`src/rtl/prefetch_queue_ctrl.sv`:
```
// 8086 prefetch queue controller.
// Sequences byte fetches from ROM into a 6-byte queue.
module prefetch_queue_ctrl #(
  parameter int          QDEPTH   = 6,
  parameter logic [15:0] RESET_CS = 16'hFFFF,
  parameter logic [15:0] RESET_IP = 16'h0000
) (
  input  logic                  clk,
  input  logic                  rst,
  output logic                  rom_en,
  output logic [19:0]           rom_addr,
  input  logic [7:0]            rom_data,
  input  logic                  stall,
  input  logic                  flush,
  input  logic [15:0]           flush_cs,
  input  logic [15:0]           flush_ip,
  input  logic                  consume,
  input  logic [2:0]            consume_n,
  output logic [QDEPTH*8-1:0]   q_bytes,
  output logic [2:0]            q_count,
  output logic [15:0]           head_ip,
  output logic [15:0]           cs_out
);

  logic [QDEPTH*8-1:0] q_r;
  logic [QDEPTH*8-1:0] q_nxt;
  logic [2:0]          cnt;
  logic [2:0]          cnt_nxt;
  logic [2:0]          n_cons;
  logic [2:0]          slot;
  logic [15:0]         cs_r;
  logic [15:0]         fetch_ip;
  logic [15:0]         head_r;
  logic [19:0]         phys;
  logic [3:0]          occ;
  logic                pending;
  logic                discard;
  logic                issue;
  logic                take;
  logic                capture;

  // Issue decision and physical fetch address from registered state.
  always_comb begin
    occ      = {1'b0, cnt} + {3'b000, pending};
    issue    = rst && !flush && !stall && (occ < 4'(QDEPTH));
    phys     = {cs_r, 4'b0000} + {4'b0000, fetch_ip};
    rom_en   = issue;
    rom_addr = issue ? phys : 20'h00000;
  end

  // Next queue image: shift out consumed bytes, drop in the returning byte.
  always_comb begin
    take    = consume && (consume_n != 3'd0) && (consume_n <= cnt);
    n_cons  = take ? consume_n : 3'd0;
    capture = pending && !discard;
    slot    = cnt - n_cons;
    q_nxt   = q_r >> {n_cons, 3'b000};
    for (int i = 0; i < QDEPTH; i++) begin
      if (capture && (slot == 3'(i))) begin
        q_nxt[i*8 +: 8] = rom_data;
      end
    end
    cnt_nxt = slot + {2'b00, capture};
  end

  // State update; flush outranks consume, stall and data return.
  always_ff @(posedge clk) begin
    if (!rst) begin
      q_r      <= '0;
      cnt      <= 3'd0;
      pending  <= 1'b0;
      discard  <= 1'b0;
      cs_r     <= RESET_CS;
      fetch_ip <= RESET_IP;
      head_r   <= RESET_IP;
    end else if (flush) begin
      q_r      <= '0;
      cnt      <= 3'd0;
      pending  <= 1'b0;
      discard  <= pending;
      cs_r     <= flush_cs;
      fetch_ip <= flush_ip;
      head_r   <= flush_ip;
    end else begin
      q_r      <= q_nxt;
      cnt      <= cnt_nxt;
      pending  <= issue;
      discard  <= 1'b0;
      fetch_ip <= fetch_ip + {15'd0, issue};
      head_r   <= head_r + {13'd0, n_cons};
    end
  end

  assign q_bytes = q_r;
  assign q_count = cnt;
  assign head_ip = head_r;
  assign cs_out  = cs_r;

endmodule

```
`config.mk`:
```
export PLATFORM = asap7
export DESIGN_NAME = prefetch_queue_ctrl
export DESIGN_NICKNAME = d
export VERILOG_FILES = /design/src/rtl/prefetch_queue_ctrl.sv
export SDC_FILE = /design/constraint.sdc
export NUM_CORES = 1
export LEC_CHECK = 0
export BUFFER_PORTS_ARGS = -buffer_cell BUFx3_ASAP7_75t_R
export CAP_MARGIN = 20
export CORE_ASPECT_RATIO = 0.7
export CORE_MARGIN = 2
export CORE_UTILIZATION = 35
export CORNER = WC
export CTS_CLUSTER_DIAMETER = 40
export DETAILED_ROUTE_END_ITERATION = 10
export PLACE_DENSITY_LB_ADDON = 0.2
export RECOVER_POWER = 50
export SLEW_MARGIN = 0
export SYNTH_ARGS = -nofsm -noshare
export SYNTH_HDL_FRONTEND = slang
export SYNTH_SLANG_ARGS = --single-unit
```
`constraint.sdc`:
```
# times in ps, capacitances in fF
create_clock -name clk -period 950 [get_ports clk]
set_input_delay 190 -clock clk [delete_from_list [all_inputs] [get_ports clk]]
set_output_delay 190 -clock clk [all_outputs]
set_load 1 [all_outputs]
```
Yosys cells after proc, flatten, opt, wreduce, memory -nomap -nowiden. Index checks and enable logic that the tools add are counted.

Bitwise operators: 1. Reduce and logical (&&, ||, !) cells: 19. Equal/unequal tests: 5. Mux-type cells: 10. $add $sub $neg: 6. Order comparisons: 2. Shift operators: 1.

Operators by type and width (number): $mux 8 (6); $shr 48x6->48 (1); $mux 16 (2); $add 20x16->20 (1); $mux 20 (1); $add 16x1->16 (1); $add 16x3->16 (1); $logic_and 1x1->1 (12); $eq 3x2->1 const B (2); $eq 3x3->1 const B (2); $add 3x1->4 (1); $lt 4x3->1 const B (1); $add 3x1->3 (1); $eq 3x1->1 const B (1); $le 3x3->1 (1); $logic_not 1->1 (3); $logic_not 3->1 (1); $mux 3 (1); $reduce_bool 3->1 (1); $sub 3x3->3 (1); $reduce_and 2->1 (1); $reduce_or 2->1 (1); $not 1->1 (1).

Register bits after elaboration: 101. Output and inout bits: 104. Input port bits: 48.

Longest topological paths before layout. Gate-level depths: netlist (run 1).

Depth after elaboration: 8. Depth in mapped cells: 16. Depth with buffers taken out: 11.

Worst setup path after synthesis (run 1). No wires, ideal clock.

Path type: in2reg. Start point: input consume_n[1]. End point: register q_r[14], in the netlist q_bytes[14]. Path buffers: 7. Stages: 16. Data required time: 922.4 ps. Setup slack: -35.8 ps. Arrival: 958.2 ps. Cells stage by stage: BUFx2 > OR3x1 > NAND3x1 > OR3x1 > BUFx2 > BUFx2 > BUFx2 > NOR2x1 > FAx1 > OR4x1 > OR2x2 > BUFx2 > BUFx3 > NAND2x1 > OA211x2 > BUFx2.

Cells in the longest elaborated chain, start to end: 8. Elaborated cells on any way between the ends: 10.

Ends and longest elaborated chain: start, declared (RTL line 18) `input logic [2:0] consume_n,`; branches (longest 3 deep; another with $le 3x3->1); $mux 3 (*) (RTL line 54) `n_cons = take ? consume_n : 3'd0;`; $sub 3x3->3 (RTL line 56) `slot = cnt - n_cons;`; $eq 3x1->1 (RTL line 59) `if (capture && (slot == 3'(i))) begin`; $logic_and 1x1->1 (RTL line 59); $mux 8 (*) (RTL line 59); end signal, assigned (RTL line 85) `q_r <= q_nxt;`; end, declared (RTL line 25) `logic [QDEPTH*8-1:0] q_r;`.

Mark *: on every way between the ends. A chain may end at the register's enable or synchronous reset.

Worst setup path in the final report (run 1).
Start point: register fetch_ip[4]. End point: output rom_addr[17].

Cells in the longest elaborated chain, start to end: 2.

Ends and longest elaborated chain: start, declared (RTL line 32) `logic [15:0] fetch_ip;`; start signal, assigned (RTL line 82) `fetch_ip <= flush_ip;`; start signal, assigned (RTL line 89) `fetch_ip <= fetch_ip + {15'd0, issue};`; $add 20x16->20 (RTL line 46) `phys = {cs_r, 4'b0000} + {4'b0000, fetch_ip};`; $mux 20 (RTL line 48) `rom_addr = issue ? phys : 20'h00000;`; end, declared (RTL line 11) `output logic [19:0] rom_addr,`.

No other way between the ends.

==> flow_metrics.py, run 1 <==
metrics = {
    "clocking": {
        "clkLatencyLatePin_ps": 103,
        "cts_tree": "done",
        "ctsHtreeMaxLevel": 3,
        "cts.sinks": 101,
        "cts_root_buffer": "BUFx4",
        "clock_path_buffers": 2,
        "cts.clk_slew.worst_paths_ps": 53,
        "cts-buffers-inserted": 9,
        "ctsHoldBuffers": 0,
    },
    "sta": {
        "clock.fmax_mhz": 1090,
        "skew_ps": 9.35,
        "grt_setup_unrepaired": "false",
        "slew_headroom_pct": 26.8,
        "layout_min_cycle_time_ps": 918,
        "finalMaxSlewViolations": 0,
        "setup_tns_ps": 0,
        "hold_viol": 0,
        "period_share_pct": 96.6,
        "setup_viol": 0,
        "worstMarginPinSlew_ps": 234,
    },
    "worst_setup_path": {
        "critPathLaunch": "fetch_ip[4]",
        "worstReg2RegStart": "q_count[1]",
        "cp.required_ps": 760,
        "cpPeakStageDelay_ps": 115,
        "end_kind": "primary output",
        "start_kind": "register",
        "crit_end": "rom_addr[17]",
        "crit_family": "compound AO/OA/AOI/OAI gates",
        "cp_num_buf_inv": 1,
        "rr_endpoint": "q_bytes[43]",
        "arrival_ps": 728,
        "path_cells": "NOR2x1 > FAx1 > MAJx2 > OA221x2 > OR5x1 > AND4x1 > AO221x1 > AO21x1 > XNOR2x2 > AND2x2 > BUFx3",
        "critPathKind": "reg2out",
        "r2r_cells": 9,
        "ff2ff_setup_slack_ps": 208,
        "crit_slowest_cell": "DFFHQNx1",
        "cp.depth": 11,
        "crit_path_max_fanout": 5,
    },
    "detailed_routing": {
        "m2_length_mm": 1.32,
        "num_vias": 8298,
        "viasPerCell": 7.76,
        "firstDrtPassIters": 4,
        "wl_per_cell_um": 2.76,
        "dr_wl_m4_um": 345,
        "post-route-drc-count": 0,
        "ant_nets": 0,
        "finalWirelength_mm": 2.96,
        "m3_length_mm": 1.20,
        "dr.first_iter.drc_count": 176,
    },
    "yosys": {
        "syn_area_per_cell_um2": 0.118,
        "synth_xor_area_share_pct": 5.78,
        "synth_cell_type_count": 37,
        "seq_area_frac_synth_pct": 28.7,
        "synth_comb_area_leader": "compound AO/OA/AOI/OAI gates",
        "yosysWarnings": 1,
        "ys_ff_latch": 101,
        "postSynthCellCount": 873,
        "synth_compound_area_share_pct": 26.5,
        "synth-simple-area-share_pct": 26.2,
        "syn_nets": 924,
        "synth_adder_area_share_pct": 2.00,
        "post_synth_instance_area_um2": 103,
        "synth-async-reset-ratio_pct": 0,
        "yosys_most_used_dff": "DFFHQNx1",
    },
    "floorplan": {
        "dieWidth_um": 24.5,
        "die_h_um": 18.3,
        "ios": 152,
        "core_um2": 287,
        "initial_utilization_pct": 35.8,
        "dieArea_um2": 448,
        "rows": 52,
    },
    "power_and_ir_drop": {
        "power_leakage_nw": 1600,
        "vdd_drop_max_v": 0.000978,
        "p_per_area_nw_per_um2": 2060,
    },
    "hold_path": {
        "hold_path.class": "reg2reg",
        "hold_depth": 2,
    },
    "grt": {
        "grtUsageTotal_pct": 7.72,
        "grt_pass1_wl_mm": 4.33,
        "grt_max_degree": 49,
        "grt_overflow": 0,
        "grt_pass1_vias": 7151,
    },
    "cells_and_area": {
        "fin_cells": 1070,
        "regArea_um2": 29.5,
        "n_fill_cell": 1535,
        "final_area_um2": 115,
        "area_growth_pct": 12.3,
        "diodes": 0,
        "layout.nets": 1012,
        "drive_above_1_share_pct": 40.0,
        "multiInputGateArea_um2": 62.1,
        "utilization_pct": 40.2,
    },
    "place": {
        "dpl_cell_area_um2": 113,
        "hpwl_mm": 2.32,
        "gp_congestion": 0.598,
        "portBuffers": 151,
        "dp_cells": 1050,
    },
    "run": {
        "max_cap_viol_count": 0,
    },
    "run_status": {
        "outcome": "finished clean",
    },
}
## worst min-delay path, cell delays in order, from the launching register on
cell and delay (ps):
DFFHQNx1 86, NAND2x1 15, AO21x1 30
## routing by layer
metal | up-vias | global-route usage, % | share of wire, %
M1 | 3148 | - | -
M2 | 4458 | 20.2 | 45
M3 | 567 | 12.6 | 40
M4 | 125 | 3.45 | 12
M5 | 0 | 1.88 | 3.1
M6 | 0 | 0 | 0
M7 | - | 0 | 0
## cell usage in the layout, fill, tap and decap left out, types with 6 or more instances in the layout
cell	netlist	routed
BUFx3	1	78
OAI21x1	21	21
XNOR2x2	30	30
AND3x1	44	44
XOR2x2	7	7
OA211x2	18	18
OR4x1	12	12
INVx1	101	101
OA22x2	12	12
OA21x2	31	31
AND2x2	42	42
AO22x1	6	6
AO32x1	11	11
AND4x1	13	13
DFFHQNx1	101	101
OR3x1	36	36
AOI21x1	25	25
NOR3x1	6	6
OR2x2	40	40
OR5x1	6	6
MAJx2	11	11
BUFx2	87	88
OAI22x1	15	15
AO221x1	18	18
NAND2x1	54	54
AO21x1	66	66
BUFx4	0	9
NOR2x1	37	37
OA222x2	8	8
## worst min-delay path by stage
| stage | slack, ps | startpoint | to |
|---|---|---|---|
| after floorplan | 98 | cs_out[15] | cs_out[15] |
| after global placement | 101 | cs_out[15] | cs_out[15] |
| after detailed placement | 103 | cs_out[15] | cs_out[15] |
| after CTS | 103 | cs_out[15] | cs_out[15] |
| after global routing | 101 | flush_ip[11] | head_ip[11] |
| final | 102 | cs_out[15] | cs_out[15] |
## logic make-up after synthesis
family,Yosys count
fa+ha+maj,14
compound gates,235
flops,101
buf+inv,192
xor+xnor,37
simple gates,294
## layout make-up
class / count / area share (%)
sequential: 101 / 25.6
clock buffer: 12 / 1.94
multi-input combinational: 580 / 53.9
inverter: 103 / 3.93
clock inverter: 4 / 0.569
timing repair buffer: 166 / 11.5
tap: 104 / 2.63
## through the flow
stage                     setup slack [ps]  hold slack [ps]  total power [mW]
after global placement                 115              101             0.163
after global routing                 0.904              101             0.244
after detailed placement               108              103             0.163
final                                 31.9              102             0.237
after floorplan                      0.657             97.7             0.151
after CTS                            0.747              103             0.239
## cell usage after synthesis, types with 7 or more instances
cell	instances	share of area, %
AND2x2	42	3.6
AND3x1	44	3.7
AND4x1	13	1.3
AO21x1	66	5.6
AO221x1	18	2.6
AO32x1	11	1.2
AOI21x1	25	2.8
BUFx2	87	6.2
DFFHQNx1	101	29
INVx1	101	4.3
MAJx2	11	1.4
NAND2x1	54	4.6
NOR2x1	37	3.2
OA211x2	18	2.0
OA21x2	31	3.1
OA222x2	8	1.4
OA22x2	12	1.7
OAI21x1	21	2.4
OAI22x1	15	2.1
OR2x2	40	3.4
OR3x1	36	3.1
OR4x1	12	1.2
XNOR2x2	30	4.7
XOR2x2	7	1.1
## report_power, final
part	internal [mW]	switching, mW	total, mW	leakage [nW]
Clock	0.0408	0.0382	0.0790	52.5
Sequential	0.102	0.00502	0.107	275
Combinational	0.0266	0.0231	0.0510	1270
Total	0.170	0.0663	0.237	1600
## timing repair
action | 4_1_cts | 5_1_grt
endpoints found under the setup margin | 0 | 3
setup buffers | 0 | 4
gates resized for setup | 0 | 1
## sequential cells by signal, indices dropped and copies added (netlist names)
name and count:
pending 1, q_bytes 48, fetch_ip 16, q_count 3, head_ip 16, cs_out 16, discard 1
(Power assumes the default switching activity.)
==> run 2: changes to the inputs <==
--- a/config.mk
+++ b/config.mk
@@ -14,7 +14,6 @@
 export CTS_CLUSTER_DIAMETER = 40
 export DETAILED_ROUTE_END_ITERATION = 10
 export PLACE_DENSITY_LB_ADDON = 0.2
-export RECOVER_POWER = 50
 export SLEW_MARGIN = 0
 export SYNTH_ARGS = -nofsm -noshare
 export SYNTH_HDL_FRONTEND = slang
==> run 2 against run 1 <==
Against the previous run: first-iteration DRC count is 28% higher; combinational power is 2% higher; final cell count stayed put; register-to-register slack hardly changed; via count is 0.28% higher; clock-buffer cell count stayed put; setup slack worse by 0.64 ps; routed wire length is 0.10% lower; fmax hardly changed; critical endpoint unchanged; largest cell class unchanged.
==> flow_metrics.py, run 2 (same netlist as run 1, synthesis figures left out) <==
metrics = {
    "run_status": {
        "outcome": "finished clean",
    },
    "cells_and_area": {
        "multiInputGateArea_um2": 62.1,
        "drive_above_1_share_pct": 40.2,
        "area_growth_pct": 13.4,
        "layout_commonest_cell": "BUFx3",
        "regArea_um2": 29.5,
        "layout_common_cells": "153 x BUFx3, 101 x DFFHQNx1, 99 x INVx1",
        "largest_reg_flops": 48,
        "layout.nets": 1012,
        "fin_cells": 1070,
        "diodes": 0,
        "n_fill_cell": 1509,
    },
    "sta": {
        "worstMarginPinSlew_ps": 231,
        "setup_viol": 0,
        "layout_min_cycle_time_ps": 919,
        "setup_tns_ps": 0,
        "finalMaxSlewViolations": 0,
        "grt_setup_unrepaired": "false",
        "slew_headroom_pct": 27.8,
        "clock.fmax_mhz": 1090,
        "period_share_pct": 96.7,
        "skew_ps": 9.26,
        "hold_viol": 0,
    },
    "place": {
        "dp_cells": 1050,
        "gp_congestion": 0.598,
        "portBuffers": 151,
        "hpwl_mm": 2.32,
    },
    "grt": {
        "grt_overflow": 0,
        "grt_pass1_vias": 7151,
        "grtUsageTotal_pct": 7.72,
        "grt_max_degree": 49,
        "grt_pass1_wl_mm": 4.33,
    },
    "worst_setup_path": {
        "start_kind": "register",
        "worstReg2RegStart": "q_count[1]",
        "crit_path_max_fanout": 5,
        "ff2ff_setup_slack_ps": 208,
        "r2r_cells": 9,
        "end_kind": "primary output",
        "critPathKind": "reg2out",
        "cp.required_ps": 760,
        "rr_endpoint": "q_bytes[43]",
        "arrival_ps": 729,
    },
    "detailed_routing": {
        "wl_per_cell_um": 2.76,
        "viasPerCell": 7.78,
        "ant_nets": 0,
        "post-route-drc-count": 0,
        "finalWirelength_mm": 2.96,
        "num_vias": 8321,
        "firstDrtPassIters": 4,
        "dr.first_iter.drc_count": 225,
    },
    "floorplan": {
        "dieWidth_um": 24.5,
        "rows": 52,
        "ios": 152,
        "core_um2": 287,
        "initial_utilization_pct": 35.8,
        "dieArea_um2": 448,
        "die_h_um": 18.3,
    },
    "hold_path": {
        "hold_depth": 2,
        "hold_path.class": "reg2reg",
        "worstHoldStart": "cs_out[15]",
        "worstHoldEndpoint": "cs_out[15]",
    },
    "clocking": {
        "cts_tree": "done",
        "clock_path_buffers": 2,
        "ctsHoldBuffers": 0,
        "cts_root_buffer": "BUFx4",
        "cts-buffers-inserted": 9,
        "ctsHtreeMaxLevel": 3,
        "clkLatencyLatePin_ps": 102,
        "cts.sinks": 101,
        "cts.clk_slew.worst_paths_ps": 52,
    },
    "power_and_ir_drop": {
        "power_leakage_nw": 1670,
        "vdd_drop_max_v": 0.000976,
        "p_per_area_nw_per_um2": 2050,
    },
    "run": {
        "max_cap_viol_count": 0,
    },
}
## run 2: changes by cell type in the layout (fill, tap and decap cells not counted)
| cell | delta |
|---|---|
| BUFx2 | -75 |
| BUFx3 | +75 |
| INVx1 | -2 |
| INVx2 | +2 |
## run 2: where the power goes
group / internal [mW] / switching [mW] / total, mW
Clock: 0.0407 / 0.0380 / 0.0788
Combinational: 0.0273 / 0.0232 / 0.0519
Sequential: 0.102 / 0.00501 / 0.107
## run 2: routing by layer
| layer | vias up | part of all wire (%) | wire length, um | track usage (%) |
|---|---|---|---|---|
| M6 | 0 | 0 | 0 | 0 |
| M3 | 568 | 40 | 1190 | 12.6 |
| M1 | 3148 | - | - | - |
| M2 | 4483 | 45 | 1340 | 20.2 |
| M7 | - | 0 | 0 | 0 |
| M4 | 122 | 11 | 331 | 3.45 |
| M5 | 0 | 3.5 | 103 | 1.88 |
## run 2: worst max-delay path, stage by stage, from the launching register on
cell	delay, ps
DFFHQNx1	114
NOR2x1	33
FAx1	42
MAJx2	57
OA221x2	61
OR5x1	72
AND4x1	36
AO221x1	65
AO21x1	47
XNOR2x2	42
AND2x2	29
BUFx3	28
## run 2: area by class of cell
type	instances	area share (%)
repair buffers	166	12.3
clock buffers	12	1.92
clock inverters	4	0.564
inverters	103	3.92
well taps	104	2.61
multi-input cells	580	53.4
flip-flops and latches	101	25.3
## run 2: how the worst max path moves through the flow
stage	from	to	slack, ps	depth (start not counted)
2_1_floorplan	consume_n[1]	q_bytes[14]	0.7	15
3_3_place_gp	consume_n[0]	q_bytes[35]	115	10
3_5_place_dp	consume_n[0]	q_bytes[34]	108	10
4_1_cts	fetch_ip[5]	rom_addr[17]	0.7	11
5_1_grt	fetch_ip[4]	rom_addr[17]	0.9	11
6_report	fetch_ip[4]	rom_addr[17]	31	11
## run 2: repair_timing
item	4_1_cts	5_1_grt
setup buffers	0	4
gates resized for setup	0	1
endpoints found under the hold margin	0	0
setup endpoints to repair	0	3
## run 2: per-stage QoR
| step | utilization (%) | instance area [um2] | power, mW | worst slack [ps] | hold slack [ps] |
|---|---|---|---|---|---|
| finish | 40.6 | 116 | 0.238 | 31.3 | 103 |
| global route | 40.6 | 116 | 0.245 | 0.858 | 101 |
| CTS | 40.5 | 116 | 0.239 | 0.747 | 103 |
| detailed placement | 39.5 | 113 | 0.163 | 108 | 103 |
| global placement | 39.5 | 113 | 0.163 | 115 | 101 |
| floorplan | - | 103 | 0.151 | 0.657 | 97.7 |
==> run 3: changes to the inputs <==
--- a/config.mk
+++ b/config.mk
@@ -8,7 +8,7 @@
 export BUFFER_PORTS_ARGS = -buffer_cell BUFx3_ASAP7_75t_R
 export CAP_MARGIN = 20
 export CORE_ASPECT_RATIO = 0.7
-export CORE_MARGIN = 2
+export CORE_MARGIN = 1.2
 export CORE_UTILIZATION = 35
 export CORNER = WC
 export CTS_CLUSTER_DIAMETER = 40
==> run 3 against run 2 <==
Against the previous run: routed wire length fell by 2.8%; total power up 1.4%; first-iteration DRC count fell by 14%.
==> flow_metrics.py, run 3 (same netlist as run 1, synthesis figures left out) <==
metrics = {
    "run_status": {
        "outcome": "finished clean",
    },
    "place": {
        "portBuffers": 151,
        "place_ws_ps": 107,
        "gp_congestion": 0.588,
        "hpwl_mm": 2.19,
        "dp_cells": 1051,
    },
    "grt": {
        "grt_overflow": 0,
        "grt_pass1_wl_mm": 4.22,
        "grtUsageTotal_pct": 8.80,
        "grt_pass1_vias": 7139,
        "grt_max_degree": 49,
    },
    "detailed_routing": {
        "num_vias": 8285,
        "m3_length_mm": 1.10,
        "m2_length_mm": 1.33,
        "viasPerCell": 7.75,
        "dr_wl_m4_um": 324,
        "ant_nets": 0,
        "post-route-drc-count": 0,
        "firstDrtPassIters": 4,
        "wl_per_cell_um": 2.69,
        "finalWirelength_mm": 2.87,
        "dr.first_iter.drc_count": 193,
    },
    "cells_and_area": {
        "layout_commonest_cell": "BUFx3",
        "n_fill_cell": 1513,
        "drive_above_1_share_pct": 40.0,
        "area_growth_pct": 13.2,
        "diodes": 0,
        "layout_common_cells": "152 x BUFx3, 101 x DFFHQNx1, 100 x INVx1",
        "multiInputGateArea_um2": 62.1,
        "layout.nets": 1011,
        "regArea_um2": 29.5,
        "largest_reg_flops": 48,
        "fin_cells": 1069,
    },
    "sta": {
        "clock.fmax_mhz": 1090,
        "setup_slack_ps": 33.1,
        "hold_viol": 0,
        "skew_ps": 7.35,
        "worstMarginPinSlew_ps": 249,
        "slew_headroom_pct": 22.3,
        "layout_min_cycle_time_ps": 917,
        "finalMaxSlewViolations": 0,
        "grt_setup_unrepaired": "false",
        "period_share_pct": 96.5,
        "setup_tns_ps": 0,
        "setup_viol": 0,
    },
    "worst_setup_path": {
        "arrival_ps": 727,
        "r2r_cells": 9,
        "cp.required_ps": 760,
        "crit_path_max_fanout": 4,
        "start_kind": "register",
        "critPathKind": "reg2out",
        "end_kind": "primary output",
    },
    "clocking": {
        "cts_tree": "done",
        "cts_root_buffer": "BUFx4",
        "ctsHoldBuffers": 0,
        "clkLatencyLatePin_ps": 102,
        "cts.clk_slew.worst_paths_ps": 49,
        "ctsHtreeMaxLevel": 3,
        "cts_resized": 0,
        "clock_path_buffers": 2,
        "cts.sinks": 101,
        "cts-buffers-inserted": 9,
    },
    "floorplan": {
        "rows": 52,
        "ios": 152,
        "dieArea_um2": 383,
        "die_h_um": 16.7,
        "initial_utilization_pct": 35.8,
        "core_um2": 287,
        "dieWidth_um": 22.9,
    },
    "hold_path": {
        "hold_depth": 2,
        "hold_path.class": "reg2reg",
    },
    "power_and_ir_drop": {
        "vdd_drop_max_v": 0.000771,
        "p_per_area_nw_per_um2": 2080,
        "total_power_uw": 242,
        "clkPwrFrac_pct": 34.2,
        "p_sw_uw": 63.7,
        "power_leakage_nw": 1670,
        "switching_share_pct": 26.4,
        "seqPwrFrac_pct": 44.5,
        "internal_power_uw": 176,
        "p_comb_share_pct": 21.4,
    },
    "run": {
        "max_cap_viol_count": 0,
    },
}
run 3: metrics by stage:
step	hold slack, ps	utilization (%)	instance area (um2)
finish	102	40.5	116
CTS	103	40.5	116
detailed placement	103	39.5	113
global route	105	40.5	116
global placement	100	39.5	113
floorplan	97.7	-	103
run 3: routing by layer:
layer	up-vias	track usage (%)	part of all wire [%]
M2	4428	23.8	46
M6	0	0	0
M1	3146	-	-
M4	137	3.79	11
M5	0	2.36	3.9
M3	574	13.6	38
M7	-	0	0
run 3: power by group through the flow:
| stage | combinational (mW) | sequential (mW) | clock [mW] |
|---|---|---|---|
| 2_1_floorplan | 0.0413 | 0.110 | 0 |
| 3_3_place_gp | 0.0516 | 0.112 | 0 |
| 3_5_place_dp | 0.0517 | 0.112 | 0 |
| 4_1_cts | 0.0518 | 0.107 | 0.0836 |
| 5_1_grt | 0.0543 | 0.108 | 0.0862 |
| 6_report | 0.0517 | 0.107 | 0.0825 |
run 3: what timing repair did:
| action | CTS | global route |
|---|---|---|
| setup buffers | 0 | 2 |
| hold endpoints to repair | 0 | 0 |
| endpoints found under the setup margin | 0 | 3 |
run 3: critical path, stage by stage, from the launching register on:
cell      delay [ps]
DFFHQNx1          99
INVx1             40
FAx1              48
MAJx2             57
OA221x2           62
OR5x1             72
AND4x1            36
AO221x1           65
AO21x1            47
XNOR2x2           42
AND2x2            29
BUFx3             27
run 3: cell type report:
cell class / count / area share, %
clock buffer: 15 / 2.37
clock inverter: 1 / 0.0627
inverter: 103 / 3.91
multi-input combinational: 580 / 53.4
sequential: 101 / 25.3
tap: 104 / 2.61
timing repair buffer: 165 / 12.3
run 3: final timing paths:
check,slack (ps),from,endpoint
setup / recovery,33,fetch_ip[5],rom_addr[17]
hold / removal,102,cs_out[15],cs_out[15]
setup reg to reg,203,q_count[1],q_bytes[32]
hold reg to reg,102,cs_out[15],cs_out[15]
